### src/rtl/mem_lsu_if.sv
// Core-side request/response bundle and RAM-side bus of the load/store unit.
// slave is the LSU's view; master is the core plus RAM environment.
interface mem_lsu_if;
  logic        req_valid;
  logic        req_ready;
  logic        req_we;
  logic [1:0]  req_size;
  logic        req_unsigned;
  logic [31:0] req_addr;
  logic [31:0] req_wdata;
  logic        resp_valid;
  logic [31:0] resp_rdata;
  logic [1:0]  resp_err;
  logic        mem_r_en;
  logic [31:0] mem_r_addr;
  logic [31:0] mem_r_data;
  logic        mem_w_en;
  logic [31:0] mem_w_addr;
  logic [31:0] mem_w_data;
  logic [1:0]  mem_state;

  modport slave (
    input  req_valid, req_we, req_size, req_unsigned, req_addr, req_wdata,
    output req_ready, resp_valid, resp_rdata, resp_err,
    output mem_r_en, mem_r_addr, mem_w_en, mem_w_addr, mem_w_data,
    input  mem_r_data, mem_state
  );

  modport master (
    output req_valid, req_we, req_size, req_unsigned, req_addr, req_wdata,
    input  req_ready, resp_valid, resp_rdata, resp_err,
    input  mem_r_en, mem_r_addr, mem_w_en, mem_w_addr, mem_w_data,
    output mem_r_data, mem_state
  );
endinterface

### src/rtl/mem_lsu.sv
// Load/store unit: turns byte/half/word core requests into aligned word RAM
// accesses, using read-modify-write for sub-word stores.
module mem_lsu #(
  parameter logic [31:0] MEM_BASE = 32'h0000_0000,
  parameter              NAME     = ""
) (
  input  logic       i_clk,
  input  logic       i_rst,
  mem_lsu_if.slave   io_bus
);

  typedef enum logic [2:0] {
    S_IDLE = 3'd0,
    S_RD   = 3'd1,
    S_RCHK = 3'd2,
    S_WR   = 3'd3,
    S_WCHK = 3'd4,
    S_RESP = 3'd5
  } state_t;

  if (NAME != "") begin : g_named
  end

  state_t      r_state;
  logic        r_req_ready;
  logic        r_resp_valid;
  logic [31:0] r_resp_rdata;
  logic [1:0]  r_resp_err;
  logic        r_mem_r_en;
  logic        r_mem_w_en;
  logic [31:0] r_mem_w_data;
  logic        r_we;
  logic [1:0]  r_size;
  logic        r_unsigned;
  logic [1:0]  r_lane;
  logic [31:0] r_word_addr;
  logic [31:0] r_wdata;

  state_t      w_state_nxt;
  logic [31:0] w_rdata_nxt;
  logic [1:0]  w_err_nxt;
  logic [31:0] w_wdata_nxt;
  logic [31:0] w_off;
  logic        w_accept;

  function automatic logic f_misaligned(input logic [1:0] size, input logic [1:0] off);
    logic bad;
    case (size)
      2'b00:   bad = 1'b0;
      2'b01:   bad = off[0];
      2'b10:   bad = (off != 2'b00);
      default: bad = 1'b1;
    endcase
    return bad;
  endfunction

  function automatic logic [31:0] f_extract(input logic [31:0] data, input logic [1:0] size,
                                            input logic [1:0] lane, input logic uns);
    logic [7:0]  b;
    logic [15:0] h;
    logic [31:0] res;
    case (lane)
      2'd0:    b = data[7:0];
      2'd1:    b = data[15:8];
      2'd2:    b = data[23:16];
      2'd3:    b = data[31:24];
      default: b = 8'h00;
    endcase
    h = lane[1] ? data[31:16] : data[15:0];
    case (size)
      2'b00:   res = uns ? {24'h00_0000, b} : {{24{b[7]}}, b};
      2'b01:   res = uns ? {16'h0000, h} : {{16{h[15]}}, h};
      default: res = data;
    endcase
    return res;
  endfunction

  // Little-endian lane merge of right-justified store data into the read word.
  function automatic logic [31:0] f_merge(input logic [31:0] old, input logic [31:0] wd,
                                          input logic [1:0] size, input logic [1:0] lane);
    logic [31:0] res;
    res = old;
    case (size)
      2'b00: begin
        case (lane)
          2'd0:    res[7:0]   = wd[7:0];
          2'd1:    res[15:8]  = wd[7:0];
          2'd2:    res[23:16] = wd[7:0];
          2'd3:    res[31:24] = wd[7:0];
          default: res = old;
        endcase
      end
      2'b01: begin
        if (lane[1]) begin
          res[31:16] = wd[15:0];
        end else begin
          res[15:0] = wd[15:0];
        end
      end
      default: res = wd;
    endcase
    return res;
  endfunction

  assign w_off    = io_bus.req_addr - MEM_BASE;
  assign w_accept = io_bus.req_valid && r_req_ready;

  // Next-state and next-output decode.
  always_comb begin
    w_state_nxt = r_state;
    w_rdata_nxt = r_resp_rdata;
    w_err_nxt   = r_resp_err;
    w_wdata_nxt = r_mem_w_data;
    case (r_state)
      S_IDLE: begin
        if (io_bus.req_valid) begin
          if (f_misaligned(io_bus.req_size, w_off[1:0])) begin
            w_state_nxt = S_RESP;
            w_err_nxt   = 2'b11;
            w_rdata_nxt = 32'h0000_0000;
          end else if (io_bus.req_we && (io_bus.req_size == 2'b10)) begin
            w_state_nxt = S_WR;
            w_wdata_nxt = io_bus.req_wdata;
          end else begin
            w_state_nxt = S_RD;
          end
        end else begin
          w_state_nxt = S_IDLE;
        end
      end
      S_RD: w_state_nxt = S_RCHK;
      S_RCHK: begin
        if (io_bus.mem_state != 2'b00) begin
          w_state_nxt = S_RESP;
          w_err_nxt   = io_bus.mem_state;
          w_rdata_nxt = 32'h0000_0000;
        end else if (!r_we) begin
          w_state_nxt = S_RESP;
          w_err_nxt   = 2'b00;
          w_rdata_nxt = f_extract(io_bus.mem_r_data, r_size, r_lane, r_unsigned);
        end else begin
          w_state_nxt = S_WR;
          w_wdata_nxt = f_merge(io_bus.mem_r_data, r_wdata, r_size, r_lane);
        end
      end
      S_WR: w_state_nxt = S_WCHK;
      S_WCHK: begin
        w_state_nxt = S_RESP;
        w_err_nxt   = io_bus.mem_state;
        w_rdata_nxt = 32'h0000_0000;
      end
      S_RESP:  w_state_nxt = S_IDLE;
      default: w_state_nxt = S_IDLE;
    endcase
  end

  // State, registered outputs and captured request fields.
  always_ff @(posedge i_clk or posedge i_rst) begin
    if (i_rst) begin
      r_state      <= S_IDLE;
      r_req_ready  <= 1'b1;
      r_resp_valid <= 1'b0;
      r_resp_rdata <= 32'h0000_0000;
      r_resp_err   <= 2'b00;
      r_mem_r_en   <= 1'b0;
      r_mem_w_en   <= 1'b0;
      r_mem_w_data <= 32'h0000_0000;
      r_we         <= 1'b0;
      r_size       <= 2'b00;
      r_unsigned   <= 1'b0;
      r_lane       <= 2'b00;
      r_word_addr  <= 32'h0000_0000;
      r_wdata      <= 32'h0000_0000;
    end else begin
      r_state      <= w_state_nxt;
      r_req_ready  <= (w_state_nxt == S_IDLE);
      r_resp_valid <= (w_state_nxt == S_RESP);
      r_mem_r_en   <= (w_state_nxt == S_RD);
      r_mem_w_en   <= (w_state_nxt == S_WR);
      r_resp_rdata <= w_rdata_nxt;
      r_resp_err   <= w_err_nxt;
      r_mem_w_data <= w_wdata_nxt;
      if (w_accept) begin
        r_we        <= io_bus.req_we;
        r_size      <= io_bus.req_size;
        r_unsigned  <= io_bus.req_unsigned;
        r_lane      <= w_off[1:0];
        r_word_addr <= {w_off[31:2], 2'b00};
        r_wdata     <= io_bus.req_wdata;
      end
    end
  end

  assign io_bus.req_ready  = r_req_ready;
  assign io_bus.resp_valid = r_resp_valid;
  assign io_bus.resp_rdata = r_resp_rdata;
  assign io_bus.resp_err   = r_resp_err;
  assign io_bus.mem_r_en   = r_mem_r_en;
  assign io_bus.mem_r_addr = r_word_addr;
  assign io_bus.mem_w_en   = r_mem_w_en;
  assign io_bus.mem_w_addr = r_word_addr;
  assign io_bus.mem_w_data = r_mem_w_data;

endmodule

### src/flat_wrapper.sv
// flat-port wrapper written by rule: the top's interface ports become plain ports
module mem_lsu_flat 
#(
  parameter logic [31:0] MEM_BASE = 32'h0000_0000,
  parameter              NAME     = ""
)
  (i_clk, i_rst, io_bus_req_valid, io_bus_req_we, io_bus_req_size, io_bus_req_unsigned, io_bus_req_addr, io_bus_req_wdata, io_bus_req_ready, io_bus_resp_valid, io_bus_resp_rdata, io_bus_resp_err, io_bus_mem_r_en, io_bus_mem_r_addr, io_bus_mem_w_en, io_bus_mem_w_addr, io_bus_mem_w_data, io_bus_mem_r_data, io_bus_mem_state);
  mem_lsu_if io_bus_i ();
  input  logic i_clk;
  input  logic i_rst;
  input wire logic [$bits(io_bus_i.req_valid)-1:0] io_bus_req_valid;
  input wire logic [$bits(io_bus_i.req_we)-1:0] io_bus_req_we;
  input wire logic [$bits(io_bus_i.req_size)-1:0] io_bus_req_size;
  input wire logic [$bits(io_bus_i.req_unsigned)-1:0] io_bus_req_unsigned;
  input wire logic [$bits(io_bus_i.req_addr)-1:0] io_bus_req_addr;
  input wire logic [$bits(io_bus_i.req_wdata)-1:0] io_bus_req_wdata;
  output wire logic [$bits(io_bus_i.req_ready)-1:0] io_bus_req_ready;
  output wire logic [$bits(io_bus_i.resp_valid)-1:0] io_bus_resp_valid;
  output wire logic [$bits(io_bus_i.resp_rdata)-1:0] io_bus_resp_rdata;
  output wire logic [$bits(io_bus_i.resp_err)-1:0] io_bus_resp_err;
  output wire logic [$bits(io_bus_i.mem_r_en)-1:0] io_bus_mem_r_en;
  output wire logic [$bits(io_bus_i.mem_r_addr)-1:0] io_bus_mem_r_addr;
  output wire logic [$bits(io_bus_i.mem_w_en)-1:0] io_bus_mem_w_en;
  output wire logic [$bits(io_bus_i.mem_w_addr)-1:0] io_bus_mem_w_addr;
  output wire logic [$bits(io_bus_i.mem_w_data)-1:0] io_bus_mem_w_data;
  input wire logic [$bits(io_bus_i.mem_r_data)-1:0] io_bus_mem_r_data;
  input wire logic [$bits(io_bus_i.mem_state)-1:0] io_bus_mem_state;
  assign io_bus_i.req_valid = io_bus_req_valid;
  assign io_bus_i.req_we = io_bus_req_we;
  assign io_bus_i.req_size = io_bus_req_size;
  assign io_bus_i.req_unsigned = io_bus_req_unsigned;
  assign io_bus_i.req_addr = io_bus_req_addr;
  assign io_bus_i.req_wdata = io_bus_req_wdata;
  assign io_bus_req_ready = io_bus_i.req_ready;
  assign io_bus_resp_valid = io_bus_i.resp_valid;
  assign io_bus_resp_rdata = io_bus_i.resp_rdata;
  assign io_bus_resp_err = io_bus_i.resp_err;
  assign io_bus_mem_r_en = io_bus_i.mem_r_en;
  assign io_bus_mem_r_addr = io_bus_i.mem_r_addr;
  assign io_bus_mem_w_en = io_bus_i.mem_w_en;
  assign io_bus_mem_w_addr = io_bus_i.mem_w_addr;
  assign io_bus_mem_w_data = io_bus_i.mem_w_data;
  assign io_bus_i.mem_r_data = io_bus_mem_r_data;
  assign io_bus_i.mem_state = io_bus_mem_state;
  mem_lsu #(.MEM_BASE(MEM_BASE), .NAME(NAME)) u_core (.i_clk(i_clk), .i_rst(i_rst), .io_bus(io_bus_i));
endmodule
### config.mk
export PLATFORM = ihp-sg13g2
export DESIGN_NAME = mem_lsu_flat
export DESIGN_NICKNAME = d
export VERILOG_FILES = /design/src/rtl/mem_lsu_if.sv /design/src/rtl/mem_lsu.sv /design/src/flat_wrapper.sv
export SDC_FILE = /design/constraint.sdc
export NUM_CORES = 1
export LEC_CHECK = 0
export BUFFER_PORTS_ARGS = -buffer_cell sg13g2_buf_2
export CAP_MARGIN = 20
export CORE_ASPECT_RATIO = 0.7
export CORE_MARGIN = 22
export CORE_UTILIZATION = 53
export DETAILED_ROUTE_END_ITERATION = 8
export GPL_ROUTABILITY_DRIVEN = 0
export PLACE_DENSITY_LB_ADDON = 0.08
export SLEW_MARGIN = 25
export SYNTH_ARGS = -nofsm -noshare
export SYNTH_HDL_FRONTEND = slang
export SYNTH_SLANG_ARGS = --single-unit
### constraint.sdc
create_clock -name i_clk -period 3.5 [get_ports i_clk]
set_clock_uncertainty 0.1 [all_clocks]
set_input_delay 0 -clock i_clk [delete_from_list [all_inputs] [get_ports i_clk]]
set_output_delay 0 -clock i_clk [all_outputs]
set_load 0.02 [all_outputs]
### ihp-sg13g2_excerpts/config.mk
# Some lines of ihp-sg13g2/config.mk
# The design's config.mk overrides what is set with ?=.
export DONT_USE_CELLS += \
sg13g2_lgcp_1 \
sg13g2_sighold \
sg13g2_slgcp_1 \
sg13g2_dfrbp_2
export MIN_ROUTING_LAYER    ?= Metal2
export MAX_ROUTING_LAYER    ?= Metal5
### ihp-sg13g2_excerpts/tech.lef
# Some lines of ihp-sg13g2/lef/sg13g2_tech.lef
LAYER Metal2
  TYPE ROUTING ;
  DIRECTION VERTICAL ;
  PITCH 0.48 ;
  WIDTH 0.20 ;
END Metal2
LAYER Metal3
  TYPE ROUTING ;
  DIRECTION HORIZONTAL ;
  PITCH 0.42 ;
  WIDTH 0.20 ;
END Metal3
LAYER Metal4
  TYPE ROUTING ;
  DIRECTION VERTICAL ;
  PITCH 0.48 ;
  WIDTH 0.20 ;
END Metal4
LAYER Metal5
  TYPE ROUTING ;
  DIRECTION HORIZONTAL ;
  PITCH 0.42 ;
  WIDTH 0.20 ;
END Metal5
# Some lines of ihp-sg13g2/lef/sg13g2_stdcell.lef
SITE CoreSite
  CLASS CORE ;
  SIZE 0.48 BY 3.78 ;
END CoreSite
### ihp-sg13g2_excerpts/setRC.tcl
# Some lines of ihp-sg13g2/setRC.tcl
# Resistance in kohm and capacitance in pF, per um of wire. Final timing uses extracted values instead.
set_layer_rc -layer Metal2 -resistance 2.53519E-03 -capacitance 1.69121E-04
set_layer_rc -layer Metal3 -resistance 1.54329E-03 -capacitance 1.82832E-04
set_layer_rc -layer Metal4 -resistance 6.31424E-04 -capacitance 1.66454E-04
set_layer_rc -layer Metal5 -resistance 6.84051E-04 -capacitance 8.57431E-05
set_wire_rc -signal -resistance 2.07259E-03 -capacitance 1.73072E-04
set_wire_rc -clock -resistance 2.48603E-03 -capacitance 1.44812E-04
### ihp-sg13g2_excerpts/cells.lib
/* An excerpt, not the whole library; the values are those that the flow read. It holds, for a
   selection of cell families, the type with the most total area after synthesis (run 1). Some cells
   of the worst setup path after layout (run 1) are included. Some of that path's arcs have their
   delay table, in full. Of an arc's conditions, only those that set its delay on the path are kept.
   Everything else is left out. */
/* ihp-sg13g2/lib/sg13g2_stdcell_typ_1p20V_25C.lib */
library (sg13g2_stdcell_typ_1p20V_25C) {
  delay_model : table_lookup;
  capacitive_load_unit (1,pf);
  leakage_power_unit : "1pW";
  time_unit : "1ns";
  voltage_unit : "1V";
  input_threshold_pct_fall : 50;
  input_threshold_pct_rise : 50;
  nom_temperature : 25;
  nom_voltage : 1.2;
  output_threshold_pct_fall : 50;
  output_threshold_pct_rise : 50;
  slew_lower_threshold_pct_fall : 20;
  slew_lower_threshold_pct_rise : 20;
  slew_upper_threshold_pct_fall : 80;
  slew_upper_threshold_pct_rise : 80;
  operating_conditions (sg13g2_stdcell_typ_1p20V_25C) {
    process : 1;
    temperature : 25;
    voltage : 1.2;
  }
  lu_table_template (TIMING_DELAY_7x7ds1) {
    variable_1 : input_net_transition;
    variable_2 : total_output_net_capacitance;
  }
  cell (sg13g2_dfrbpq_1) {
    area : 48.9888;
    cell_leakage_power : 510.516;
    pin (Q) {
      direction : "output";
      function : "IQ";
    }
    pin (CLK) {
      direction : "input";
      capacitance : 0.00276968;
    }
    pin (D) {
      direction : "input";
      capacitance : 0.00141962;
    }
    pin (RESET_B) {
      direction : "input";
      capacitance : 0.00508666;
    }
    ff (IQ,IQN) {
      clear : "RESET_B'";
      clocked_on : "CLK";
      next_state : "D";
    }
  }
  cell (sg13g2_mux2_1) {
    area : 18.144;
    cell_leakage_power : 246.339;
    pin (X) {
      direction : "output";
      function : "(!S*A0)+(S*A1)";
    }
    pin (A0) {
      direction : "input";
      capacitance : 0.00278055;
    }
    pin (A1) {
      direction : "input";
      capacitance : 0.00288461;
    }
    pin (S) {
      direction : "input";
      capacitance : 0.00505031;
    }
  }
  cell (sg13g2_nand3_1) {
    area : 9.072;
    pin (Y) {
      direction : "output";
      function : "!(A*B*C)";
      timing () {
        related_pin : "C";
        timing_sense : negative_unate;
        timing_type : combinational;
        cell_rise (TIMING_DELAY_7x7ds1) {
          index_1 ("0.0186, 0.0966, 0.174, 0.3294, 0.6408, 1.263, 2.5074");
          index_2 ("0.001, 0.0234, 0.039, 0.0648, 0.108, 0.18, 0.3");
          values ( \
            "0.0313866, 0.0958941, 0.139441, 0.211636, 0.330721, 0.53022, 0.861751", \
            "0.0617536, 0.139592, 0.184045, 0.255866, 0.375537, 0.575159, 0.906614", \
            "0.0792797, 0.175198, 0.224006, 0.298042, 0.417999, 0.617091, 0.948859", \
            "0.102656, 0.231595, 0.291776, 0.376799, 0.503878, 0.705288, 1.03718", \
            "0.132787, 0.314283, 0.394878, 0.504831, 0.656829, 0.876483, 1.21634", \
            "0.167397, 0.421963, 0.536974, 0.685804, 0.887002, 1.15827, 1.54223", \
            "0.202573, 0.555001, 0.719473, 0.935239, 1.21367, 1.58174, 2.07117" \
          );
        }
      }
    }
    pin (A) {
      direction : "input";
      capacitance : 0.00287977;
    }
    pin (B) {
      direction : "input";
      capacitance : 0.00300949;
    }
    pin (C) {
      direction : "input";
      capacitance : 0.00297917;
    }
  }
  cell (sg13g2_o21ai_1) {
    area : 9.072;
    cell_leakage_power : 126.64;
    pin (Y) {
      direction : "output";
      function : "!((A1+A2)*B1)";
      timing () {
        related_pin : "B1";
        timing_sense : negative_unate;
        timing_type : combinational;
        when : "(!A1 * A2)";
        cell_rise (TIMING_DELAY_7x7ds1) {
          index_1 ("0.0186, 0.0966, 0.174, 0.3294, 0.6408, 1.263, 2.5074");
          index_2 ("0.001, 0.0234, 0.039, 0.0648, 0.108, 0.18, 0.3");
          values ( \
            "0.0262113, 0.103863, 0.156151, 0.242507, 0.386914, 0.627693, 1.0289", \
            "0.049992, 0.147256, 0.200681, 0.287231, 0.43188, 0.672791, 1.0747", \
            "0.0625123, 0.18345, 0.241251, 0.329751, 0.474512, 0.715363, 1.11694", \
            "0.0802571, 0.241576, 0.311932, 0.411152, 0.56194, 0.803997, 1.20556", \
            "0.103777, 0.328262, 0.421662, 0.547293, 0.722422, 0.979961, 1.38616", \
            "0.13537, 0.446501, 0.576663, 0.744918, 0.972709, 1.28196, 1.72688", \
            "0.176977, 0.604649, 0.788552, 1.02673, 1.33513, 1.7471, 2.29607" \
          );
        }
      }
    }
    pin (A1) {
      direction : "input";
      capacitance : 0.00337155;
    }
    pin (A2) {
      direction : "input";
      capacitance : 0.0033406;
    }
    pin (B1) {
      direction : "input";
      capacitance : 0.00320963;
    }
  }
}
Word level (Yosys, flattened, before mapping)
Cells that the tools add are included.
- multiplexer cells: 37
- reduce and logical (&&, ||, !) cells: 13
- eq/ne operators: 20
- operators with widths (cell ; number):
    $mux W32 ; 11
    $pmux W32 S2 ; 3
    $pmux W32 S3 ; 1
    $mux W16 ; 3
    $mux W8 ; 4
    $pmux W8 S4 ; 1
    $pmux W3 S5 ; 1
    $mux W3 ; 4
    $mux W2 ; 5
    $eq A3 B2 Y1 const B ; 3
    $eq A2 B1 Y1 const B ; 3
    $eq A2 B2 Y1 const B ; 3
    $eq A3 B1 Y1 const B ; 2
    $eq A3 B3 Y1 const B ; 2
    $logic_not A2 Y1 ; 3
    $logic_not A3 Y1 ; 2
    $ne A2 B1 Y1 const B ; 3
    $ne A2 B2 Y1 const B ; 3
    $pmux W2 S3 ; 1
    $reduce_and A6 Y1 ; 1
    $reduce_bool A2 Y1 ; 3
    $reduce_and A4 Y1 ; 1
    $ne A3 B3 Y1 const B ; 1
    $pmux W1 S3 ; 1
    other kinds (3) ; 5
- output and inout port bits: 134
- input bits: 105
- logic and storage cells: 84
- register bits: 141

Depth between registers and ports, before layout
Gate-level depths: netlist (run 1).
- depth in word-level cells: 8
- depth in mapped cells: 9
- mapped depth without buffers: 6

Least setup slack after synthesis (run 1)
No wires, ideal clock.
- kind: register to register
- start point: register u_core.r_lane[0]
- end point: register u_core.r_resp_rdata[1], in the netlist u_core.io_bus.resp_rdata[1]
- slack: 2.353 ns
- required time: 3.272 ns
- cell stages (with the launch flop): 10
- arrival time: 0.919 ns
- setup time: 0.128 ns
- cell sequence: dfrbpq_1 > buf_8 > nor2b_1 > buf_4 > o21ai_1 > buf_4 > and2_1 > buf_4 > a22oi_1 > o21ai_1
- word-level cells in the longest chain between the ends: 7
- elaborated cells between the ends (all ways): 10
- ends and longest elaborated chain (element ; RTL line ; source):
    from (decl) ; mem_lsu.sv:35 ; logic [1:0] r_lane;
    from (signal assigned) ; mem_lsu.sv:187 ; r_lane <= w_off[1:0];
    $eq A2 B2 Y1, or another cell as far along ; mem_lsu.sv:62 ; case (lane)
    $pmux W8 S4 (*) ; mem_lsu.sv:62 ;
    $mux W32 (*) ; mem_lsu.sv:71 ; 2'b00: res = uns ? {24'h00_0000, b} : {{24{b[7]}}, b};
    $pmux W32 S2 (*) ; mem_lsu.sv:70 ; case (size)
    $mux W32 (*) ; mem_lsu.sv:137 ; end else if (!r_we) begin
    $mux W32 (*) ; mem_lsu.sv:133 ; if (io_bus.mem_state != 2'b00) begin
    $pmux W32 S3 (*) ; mem_lsu.sv:114 ; case (r_state)
    to (signal assigned) ; mem_lsu.sv:180 ; r_resp_rdata <= w_rdata_nxt;
    to (decl) ; mem_lsu.sv:27 ; logic [31:0] r_resp_rdata;
Every way passes the cells marked *; elsewhere a longest branch is shown, timed or not. The select of a mux whose other input is x is not followed.
A chain may end at the register's enable or synchronous reset.

Final worst setup path (run 1)
- start point: register u_core.r_state[0]
- end point: register u_core.r_mem_w_data[27], in the netlist u_core.io_bus.mem_w_data[27]
- word-level cells in the longest chain between the ends: 3
- elaborated cells between the ends (all ways): 10
- ends and longest elaborated chain (element ; RTL line ; source):
    from (decl) ; mem_lsu.sv:24 ; state_t r_state;
    from (signal assigned) ; mem_lsu.sv:175 ; r_state <= w_state_nxt;
    $eq A3 B2 Y1 or $logic_not A3 Y1 (tied branches) ; mem_lsu.sv:114 ;
    $ne A2 B1 Y1 (no source line), or another cell as far along ; -- ;
    $reduce_and A6 Y1 (no source line) ; -- ;
    to (signal assigned) ; mem_lsu.sv:182 ; r_mem_w_data <= w_wdata_nxt;
    to (decl) ; mem_lsu.sv:31 ; logic [31:0] r_mem_w_data;
Several ways; a longest one is shown, not always the timed one.

The excerpt's cells in the synthesized netlist (run 1)
- cells by type (cell ; number ; area of all instances (um2)):
    dfrbpq_1 ; 141 ; 6907.4
    mux2_1 ; 79 ; 1433.4
    o21ai_1 ; 132 ; 1197.5
    nand3_1 ; 5 ; 45.4
    types not in the excerpt (30) ; 405 ; 3900.3
    total ; 762 ; 13483.9

Slew, load and delay along the final worst setup path (run 1)
With extracted wires. A load is pins plus wire; the timer also models wire resistance, so a delay can differ from the table's value at that load.
- kind: register to register
- launch clock arrival: 0.3695 ns
- arc by arc (cell ; arc ; edges ; wire delay to the input (ns) ; input transition (ns) ; fanout ; load (pF) ; arc delay (ns) ; arrival at the output (ns)):
    dfrbpq_1 ; CLK to Q ; rise to rise ; 0.0000 ; 0.0241 ; 3 ; 0.0113 ; 0.1888 ; 0.5583
    buf_1 ; A to X ; rise to rise ; 0.0001 ; 0.0549 ; 7 ; 0.0378 ; 0.1708 ; 0.7291
    nor3_2 ; A to Y ; rise to fall ; 0.0004 ; 0.1594 ; 4 ; 0.0190 ; 0.1051 ; 0.8346
    nand3_1 ; C to Y ; fall to rise ; 0.0003 ; 0.0686 ; 2 ; 0.0078 ; 0.0730 ; 0.9079
    and2_1 ; A to X ; rise to rise ; 0.0001 ; 0.0582 ; 7 ; 0.0800 ; 0.3083 ; 1.2164
    buf_1 ; A to X ; rise to rise ; 0.0021 ; 0.3287 ; 6 ; 0.0302 ; 0.2213 ; 1.4397
    buf_1 ; A to X ; rise to rise ; 0.0006 ; 0.1306 ; 6 ; 0.0283 ; 0.1721 ; 1.6124
    buf_1 ; A to X ; rise to rise ; 0.0006 ; 0.1217 ; 6 ; 0.0318 ; 0.1791 ; 1.7922
    buf_1 ; A to X ; rise to rise ; 0.0008 ; 0.1354 ; 8 ; 0.0429 ; 0.2139 ; 2.0068
    nand2_1 ; B to Y ; rise to fall ; 0.0007 ; 0.1799 ; 1 ; 0.0058 ; 0.1010 ; 2.1086
    o21ai_1 ; B1 to Y ; fall to rise ; 0.0000 ; 0.0614 ; 1 ; 0.0039 ; 0.0507 ; 2.1594
- arrival time: 2.1594 ns
- required time: 3.6343 ns
- slack: 1.4749 ns

==> results of run 1 <==
cell families (layout without fill, tap and decap cells):
kind of cell / count (synthesis) / in the layout
muxes: 80 / 80
other: 1 / 4
and+or+nand+nor: 183 / 183
xor gates and xnor gates: 1 / 1
AOI/OAI and AO/OA: 220 / 220
buffers and inverters: 136 / 533
DFF: 141 / 141
layer usage:
layer	GRT usage (%)	part of all wire (%)
Metal2	30.0	52
Metal3	19.2	45
Metal4	0.257	3.4
Metal5	0	0.11
cell usage in the layout, fill, tap and decap left out, types with 4 or more instances in the layout:
cell type and instances:
a21o_1 17, buf_16 16, inv_1 53, buf_2 234, nor2_1 24, buf_8 33, buf_1 89, a22oi_1 18
nor2b_1 8, and2_1 14, nand2b_1 13, nor3_1 22, nor3_2 4, nand3_1 5, o21ai_1 132, nand2_1 75
a221oi_1 23, tielo 4, a21oi_1 30, dlygate4sd3_1 106, mux2_1 79, dfrbpq_1 141, and3_1 7
worst reg2reg max path, stage delays in order (launching register included):
cell	delay, ns
dfrbpq_1	0.19
buf_1	0.17
nor3_2	0.11
nand3_1	0.07
and2_1	0.31
buf_1	0.22
buf_1	0.17
buf_1	0.18
buf_1	0.21
nand2_1	0.10
o21ai_1	0.05
path summary, 6_finish.rpt:
kind | startpoint | to | slack, ns | cells after the start
min in group asynchronous | i_rst | u_core.io_bus.mem_r_addr[28]$_DFFE_PP0P_ | 0.39 | 4
min | io_bus_req_addr[30] | u_core.io_bus.mem_r_addr[30]$_DFFE_PP0P_ | 0.08 | 3
max in group asynchronous | i_rst | u_core.io_bus.mem_w_data[15]$_DFFE_PP0P_ | 2.09 | 7
max reg2reg | u_core.r_state[0]$_DFF_PP0_ | u_core.io_bus.mem_w_data[27]$_DFFE_PP0P_ | 1.47 | 10
min reg2reg | u_core.io_bus.resp_rdata[10]$_DFFE_PP0P_ | u_core.io_bus.resp_rdata[10]$_DFFE_PP0P_ | 0.19 | 2
max | u_core.r_state[0]$_DFF_PP0_ | u_core.io_bus.mem_w_data[27]$_DFFE_PP0P_ | 1.47 | 10
sequential cells by signal, summed over array words and instances, names as in the netlist:
signal                    count
u_core.io_bus.req_ready       1
u_core.r_we                   1
u_core.r_lane                 2
u_core.r_wdata               32
u_core.r_state                3
u_core.io_bus.resp_rdata     32
u_core.r_size                 2
u_core.io_bus.mem_w_data     32
u_core.io_bus.mem_r_addr     30
u_core.io_bus.resp_valid      1
u_core.io_bus.mem_w_en        1
u_core.io_bus.resp_err        2
u_core.r_unsigned             1
u_core.io_bus.mem_r_en        1
per-stage QoR:
step                cells  setup WS [ns]
detailed placement    994           1.56
global placement      994           1.67
floorplan             765          0.786
global route         1162           1.34
finish               1162           1.47
CTS                  1162           1.52
repair_timing:
| action | CTS | global route |
|---|---|---|
| hold endpoints to repair | 143 | 0 |
| resized for setup | 0 | 0 |
| hold buffers | 106 | 0 |
| setup buffers | 0 | 0 |
power breakdown:
part,total [mW],switching [mW],internal (mW)
Combinational,2.46,1.42,1.04
Sequential,3.33,0.293,3.04
Clock,1.97,0.604,1.37
Total,7.76,2.32,5.44
area by class of cell:
cell class	count	area, um2	share of cell area, %
repair buffers	429	4500	24.3
tie cells	4	29.0	0.157
clock inverters	13	70.8	0.382
flip-flops and latches	141	6910	37.3
inverters	42	259	1.40
multi-input cells	484	5260	28.4
clock buffers	49	1500	8.12
==> results.toml, run 1 <==
[sta]
drv_fanout = 1
rsz0062_at_grt = "false"
post-route-period-util_pct = 57.9
maxSlewViolCount = 0
setup_tns_ns = 0
fmax_mhz = 494
tightest_slew_ns = 0.539
hold_viol_final = 0
final.min_clock_period_ns = 2.03
hold_ws_ns = 0.0801
finalSetupViolations = 0
max_slew_margin_pct = 78.5

[route]
drt-total-wl_um = 38000
drt_first_iter_violations = 509
firstDrtPassIters = 4
wl_metal3_um = 17100
wire_per_inst_um = 32.7
vias_per_cell = 6.17
ant_nets = 0
route.metal4.wl_um = 1300
num_vias = 7172
drc = 0
metal2Wirelength_um = 19600

[synthesis]
synth.most_common_cell = "dfrbpq_1"
synth_cell_types = 34
syn-cell-area_um2 = 13500
synth_top_area_share_pct = 51.2
synth_top_area_cell = "dfrbpq_1"
synthXorXnorAreaFrac_pct = 0.108
syn_inst = 762
yosys.area_share.simple_pct = 11.6
yosys-top-cells-count = "141 x dfrbpq_1, 132 x o21ai_1, 79 x mux2_1"
synth_comb_area_leader = "compound AO/OA/AOI/OAI gates"
synth_compound_area_share_pct = 16.4
syn-mean-instance-area_um2 = 17.7
yosysSeqAreaShare_pct = 51.2
yosys_warnings = 1
muxShareOfSynthArea_pct = 10.9
ys_seq_elements = 141
synth.area.top_cells = "dfrbpq_1 51%, mux2_1 11%, o21ai_1 8.9%"
synthFlopType = "dfrbpq_1"

[worst_setup_path]
slowest_delay_ns = 0.31
endpoint_kind = "flop"
cp_cell_sequence = "buf_1 > nor3_2 > nand3_1 > and2_1 > buf_1 > buf_1 > buf_1 > buf_1 > nand2_1 > o21ai_1"
critPathBufInv = 5
cp_data_arrival_time_ns = 2.16
criticalPathCategory = "flop to flop"
crit_path_max_fanout = 8
setup.worst_path.start_class = "flop"
crit_slowest_cell = "and2_1"
crit_family = "buffers and inverters"
crit_required_ns = 3.63
path_common_cell = "buf_1"

[clock_network]
cts_buffer_depth = 3
clock_sinks = 141
clk_pin_slew_worst_paths_ns = 0.02
cts_max_level = 5
cts-root-buf = "buf_8"
insertion_delay_ns = 0.37
cts_made_buffers = 49
cts_tree = "built"

[finish]
nFillCells = 1085
syn_to_final_growth_pct = 37.4
fin_util_pct = 73.5
stdcell_area_um2 = 18500
drive_above_1_share_pct = 25.3
num_antenna_cells = 0
fin_nets = 1256

[place]
placed_cell_area_um2 = 15200
dp_hpwl_um = 29200
port_buffers = 234

[status]
violations = "fanout limit"
outcome = "finished, violations left"

[worst_hold_path]
hold_class = "input pin to flop"

[power]
ir_drop_v = 0.00734
p_leak_nw = 587
p_total_mw = 7.76
powerDensity_nw_per_um2 = 419

[grt]
track_usage_pct = 12.1
overflow = 0
antenna_found_initial = 0
grt_pass1_wl_um = 56300
grt_max_degree = 17
grt_pass1_vias = 7397

[die]
tap_cells = 0
die_height_um = 177
initial_core_util_pct = 53.5
die-area_um2 = 41600
core_area_um2 = 25200
die_x_um = 235
io_pins = 239
num_rows = 35

[flow_run]
cap_violations = 0
No activity file was read; power rests on OpenSTA's default activity.
==> inputs of run 2 (changes only) <==
==> constraint.sdc (replaced) <==
create_clock -name i_clk -period 1.9 [get_ports i_clk]
set_clock_uncertainty 0.1 [all_clocks]
set_input_delay 0 -clock i_clk [delete_from_list [all_inputs] [get_ports i_clk]]
set_output_delay 0 -clock i_clk [all_outputs]
set_load 0.02 [all_outputs]
==> run 2 against run 1 <==
  * The flow still finishes with violations (fanout limit)
  * Global-route usage is essentially flat
  * Utilization grew 0.48 points
  * Fmax grew 14%
  * Sequential share of layout area shrank 0.24 points
  * Count of clock-buffer cells in the layout is the same
  * Non-clock buffer count grew 12
  * First-iteration DRC count shrank 9.2%
  * Final area grew 0.66%
  * Register-to-register slack lost 1.3 ns
  * Setup slack lost 1.3 ns
  * Power grew 85%
  * Critical path type unchanged
  * Largest cell class unchanged
==> results.toml, run 2 (same netlist as run 1, synthesis figures left out) <==
[status]
outcome = "finished, violations left"
violations = "fanout limit"

[worst_setup_path]
rr_endpoint = "u_core.io_bus.resp_rdata[6]$_DFFE_PP0P_"
worst-r2r-cell-count = 8
r2r_setup_slack_ns = 0.13
cp_data_arrival_time_ns = 1.92
endpoint_kind = "flop"
crit-reg2reg-launch = "u_core.r_state[2]$_DFF_PP0_"
crit_required_ns = 2.05
criticalPathCategory = "flop to flop"
setup.worst_path.start_class = "flop"
crit_path_max_fanout = 7

[place]
port_buffers = 234
placed_cell_area_um2 = 15300
dp_hpwl_um = 29800
placed_cells = 1006

[grt]
track_usage_pct = 12.1
grt_pass1_wl_um = 56300
grt_max_degree = 17
grt_pass1_vias = 7410
overflow = 0
antenna_found_initial = 0

[clock_network]
cts_buffer_depth = 3
insertion_delay_ns = 0.37
cts_tree = "built"
clock_sinks = 141
cts_made_buffers = 49
clk_pin_slew_worst_paths_ns = 0.03
cts_max_level = 5
cts-root-buf = "buf_8"
ctsResizeCount = 0

[route]
route.metal4.wl_um = 1550
wl_metal3_um = 17200
drt_first_iter_violations = 462
vias_per_cell = 6.13
num_vias = 7198
ant_nets = 0
highest_layer = "Metal4"
metal2Wirelength_um = 19700
drc = 0
wire_per_inst_um = 32.7
drt-total-wl_um = 38400
firstDrtPassIters = 5

[sta]
post-route-period-util_pct = 93.4
fmax_mhz = 564
hold_viol_final = 0
maxSlewViolCount = 0
rsz0062_at_grt = "false"
hold_ws_ns = 0.0867
final.min_clock_period_ns = 1.77
finalSetupViolations = 0
drv_fanout = 1
tightest_slew_ns = 0.479
setup_tns_ns = 0
max_slew_margin_pct = 80.9

[finish]
stdcell_area_um2 = 18700
layout_commonest_cell = "buf_2"
drive_above_1_share_pct = 26.0
layout.cells.non_filler = 1174
syn_to_final_growth_pct = 38.3
mostFrequentLayoutCells = "243 x buf_2, 141 x dfrbpq_1, 132 x o21ai_1, 106 x dlygate4sd3_1, 91 x buf_1"
fin_nets = 1268
num_antenna_cells = 0

[worst_hold_path]
hold_path_startpoint = "io_bus_req_addr[4]"
min_to = "u_core.io_bus.mem_r_addr[4]$_DFFE_PP0P_"
hold_class = "input pin to flop"
hold_depth = 3

[die]
io_pins = 239
num_rows = 35
die_height_um = 177
tap_cells = 0
core_area_um2 = 25200
die-area_um2 = 41600
initial_core_util_pct = 53.5
die_x_um = 235

[power]
p_switching_mw = 4.28
p_leak_nw = 583
p_int_mw = 10.1
pwr-share-clk_pct = 25.2
powerDensity_nw_per_um2 = 769
p_seq_share_pct = 42.9
combPwrFrac_pct = 31.9
ir_drop_v = 0.0105
switching_share_pct = 29.9

[flow_run]
cap_violations = 0
==> run 2: worst max-delay path by stage <==
| stage | from | to | slack (ns) |
|---|---|---|---|
| CTS | u_core.r_state[2]$_DFF_PP0_ | u_core.io_bus.resp_rdata[6]$_DFFE_PP0P_ | 0.17 |
| floorplan | i_rst | u_core.io_bus.mem_r_addr[10]$_DFFE_PP0P_ | 0.36 |
| finish | u_core.r_state[2]$_DFF_PP0_ | u_core.io_bus.resp_rdata[6]$_DFFE_PP0P_ | 0.13 |
| detailed placement | u_core.r_state[1]$_DFF_PP0_ | u_core.io_bus.mem_w_data[22]$_DFFE_PP0P_ | 0.32 |
| global placement | u_core.r_state[1]$_DFF_PP0_ | u_core.io_bus.mem_w_data[20]$_DFFE_PP0P_ | 0.41 |
| global route | u_core.r_state[2]$_DFF_PP0_ | u_core.io_bus.resp_rdata[6]$_DFFE_PP0P_ | 0.05 |
==> run 2: per-stage QoR <==
stage	power (mW)	worst slack (ns)	util, %
finish	14.3	0.126	74.0
global route	14.9	0.0501	74.0
CTS	14.3	0.165	74.0
detailed placement	10.5	0.322	60.9
global placement	10.4	0.410	60.9
floorplan	9.12	0.363	-
==> run 2: metal layers <==
layer / track usage (%) / vias to the layer above
Metal4: 0.332 / 0
Metal1: - / 3539
Metal3: 19.2 / 266
Metal5: 0 / -
Metal2: 30.0 / 3393
==> run 2: critical path, cell delays in order (launching register included) <==
cell,delay (ns)
dfrbpq_1,0.19
buf_1,0.14
and2_1,0.11
nor3_2,0.11
nand3_1,0.26
buf_1,0.21
nand2_1,0.08
nand3_1,0.07
dlygate4sd3_1,0.38
==> run 2: repair_timing <==
item                       in CTS  in global routing
hold endpoints to repair      155                  0
hold buffers                  106                  0
setup buffers                   0                  0
setup endpoints to repair       0                  0
==> run 2: layout make-up <==
| type | instances | area, um2 |
|---|---|---|
| Sequential cell | 141 | 6910 |
| Fill cell | 1081 | 6560 |
| Multi-Input combinational cell | 484 | 5260 |
| Timing Repair Buffer | 441 | 4620 |
| Clock buffer | 49 | 1500 |
| Inverter | 42 | 261 |
| Clock inverter | 13 | 70.8 |
| Tie cell | 4 | 29.0 |
==> run 2: power groups by stage <==
stage / Combinational [mW] / Clock [mW] / Sequential [mW]
floorplan: 2.74 / 0 / 6.37
global placement: 4.27 / 0 / 6.13
detailed placement: 4.36 / 0 / 6.16
CTS: 4.53 / 3.63 / 6.15
global route: 4.93 / 3.76 / 6.25
finish: 4.57 / 3.61 / 6.16
==> inputs of run 3 (changes only) <==
--- a/config.mk
+++ b/config.mk
@@ -12,7 +12,7 @@
 export CORE_UTILIZATION = 53
 export DETAILED_ROUTE_END_ITERATION = 8
 export GPL_ROUTABILITY_DRIVEN = 0
-export PLACE_DENSITY_LB_ADDON = 0.08
+export PLACE_DENSITY = 0.81
 export SLEW_MARGIN = 25
 export SYNTH_ARGS = -nofsm -noshare
 export SYNTH_HDL_FRONTEND = slang
==> run 3 against run 2 <==
  * Setup slack worse by 0.034 ns
  * Flip-flop and latch count unchanged
  * Critical path type unchanged
  * Die area did not move
  * Sequential power is essentially flat
  * The flow still finishes with violations (fanout limit)
==> results.toml, run 3 (same netlist as run 1, synthesis figures left out) <==
[die]
tap_cells = 0
die_x_um = 235
initial_core_util_pct = 53.5
num_rows = 35
io_pins = 239
die_height_um = 177
core_area_um2 = 25200
die-area_um2 = 41600

[grt]
overflow = 0
grt_pass1_vias = 7585
antenna_found_initial = 0
grt_max_degree = 17
grt_pass1_wl_um = 57100
track_usage_pct = 12.2

[route]
drc = 0
wire_per_inst_um = 33.2
num_vias = 7262
firstDrtPassIters = 4
ant_nets = 0
drt_first_iter_violations = 505
drt-total-wl_um = 38800
vias_per_cell = 6.21

[status]
violations = "fanout limit"
outcome = "finished, violations left"

[finish]
fin_nets = 1263
drive_above_1_share_pct = 26.5
fin_util_pct = 73.9
layout_commonest_cell = "buf_2"
layout.cells.non_filler = 1169
num_antenna_cells = 0
mostFrequentLayoutCells = "247 x buf_2, 141 x dfrbpq_1, 132 x o21ai_1, 106 x dlygate4sd3_1, 81 x buf_1"
syn_to_final_growth_pct = 38.2

[worst_setup_path]
endpoint = "u_core.io_bus.resp_rdata[3]$_DFFE_PP0P_"
cp_data_arrival_time_ns = 1.95
crit_required_ns = 2.05
setup.worst_path.start_class = "flop"
r2r_setup_slack_ns = 0.09
criticalPathCategory = "flop to flop"
worst-r2r-cell-count = 7
rr_endpoint = "u_core.io_bus.resp_rdata[3]$_DFFE_PP0P_"
crit-reg2reg-launch = "u_core.r_lane[0]$_DFFE_PP0P_"
crit_path_max_fanout = 8
endpoint_kind = "flop"
crit_start = "u_core.r_lane[0]$_DFFE_PP0P_"

[clock_network]
clock_sinks = 141
cts_made_buffers = 49
cts-root-buf = "buf_8"
insertion_delay_ns = 0.37
cts_max_level = 5
cts_tree = "built"
cts_buffer_depth = 3
clk_pin_slew_worst_paths_ns = 0.03

[power]
p_int_mw = 10.1
ir_drop_v = 0.0103
p_leak_nw = 587
p_total_mw = 14.4
p_switching_mw = 4.29
pwr-share-clk_pct = 25.1
combPwrFrac_pct = 31.8
powerDensity_nw_per_um2 = 770
p_seq_share_pct = 43.1
switching_share_pct = 29.9

[sta]
finalSetupViolations = 0
post-route-period-util_pct = 95.2
setup_slack_ns = 0.0920
tightest_slew_ns = 0.558
hold_viol_final = 0
maxSlewViolCount = 0
drv_fanout = 1
max_slew_margin_pct = 77.8
rsz0062_at_grt = "false"
setup_tns_ns = 0
fmax_mhz = 553
final.min_clock_period_ns = 1.81

[place]
dp_hpwl_um = 29300
place_ws_ns = 0.315
placed_cells = 1001
port_buffers = 234

[worst_hold_path]
hold_class = "input pin to flop"

[flow_run]
cap_violations = 0
==> run 3: cell type report <==
cell class,count,area (um2)
sequential,141,6910
fill,1054,6580
multi-input combinational,484,5260
timing repair buffer,436,4600
clock buffer,49,1500
inverter,42,261
clock inverter,13,70.8
tie,4,29.0
==> run 3: power by group through the flow <==
stage	Sequential, mW	Combinational (mW)	Clock (mW)
6_report	6.19	4.56	3.61
5_1_grt	6.27	4.89	3.75
4_1_cts	6.17	4.50	3.61
3_5_place_dp	6.19	4.32	0
3_3_place_gp	6.17	4.25	0
2_1_floorplan	6.37	2.74	0
==> run 3: worst min path at each step <==
stage | slack [ns] | from | cells after the start | endpoint
2_1_floorplan | -0.004 | io_bus_req_addr[0] | 2 | u_core.r_lane[0]$_DFFE_PP0P_
3_3_place_gp | 0.07 | io_bus_req_wdata[21] | 3 | u_core.r_wdata[21]$_DFFE_PP0P_
3_5_place_dp | 0.08 | io_bus_req_wdata[20] | 3 | u_core.r_wdata[20]$_DFFE_PP0P_
4_1_cts | 0.05 | io_bus_req_addr[16] | 3 | u_core.io_bus.mem_r_addr[16]$_DFFE_PP0P_
5_1_grt | 0.06 | io_bus_req_addr[31] | 3 | u_core.io_bus.mem_r_addr[31]$_DFFE_PP0P_
6_report | 0.08 | io_bus_req_addr[3] | 3 | u_core.io_bus.mem_r_addr[3]$_DFFE_PP0P_
==> run 3: stage by stage <==
step	instance area (um2)	hold WS, ns
after global routing	18600	0.0582
final	18600	0.0798
after floorplan	13500	-0.00443
after global placement	15300	0.0726
after CTS	18600	0.0464
after detailed placement	15300	0.0756
==> run 3: repair_timing <==
action,in CTS,in global routing
hold endpoints to repair,146,0
setup buffers,0,0
resized for setup,0,0
hold buffers,106,0
==> run 3: routing by layer <==
| metal | up-vias | share of wire, % | wire length, um | GRT usage, % |
|---|---|---|---|---|
| Metal5 | - | 0.47 | 183 | 0 |
| Metal4 | 24 | 5.1 | 1990 | 0.943 |
| Metal3 | 302 | 46 | 17900 | 20.3 |
| Metal2 | 3403 | 48 | 18700 | 28.7 |
| Metal1 | 3533 | - | - | - |
==> run 3: worst max-delay path: stages (launching register included) <==
cell           delay, ns
dfrbpq_1            0.18
buf_1               0.17
nand2b_1            0.32
mux2_1              0.20
a21o_1              0.12
dlygate4sd3_1       0.38
a22oi_1             0.14
o21ai_1             0.06
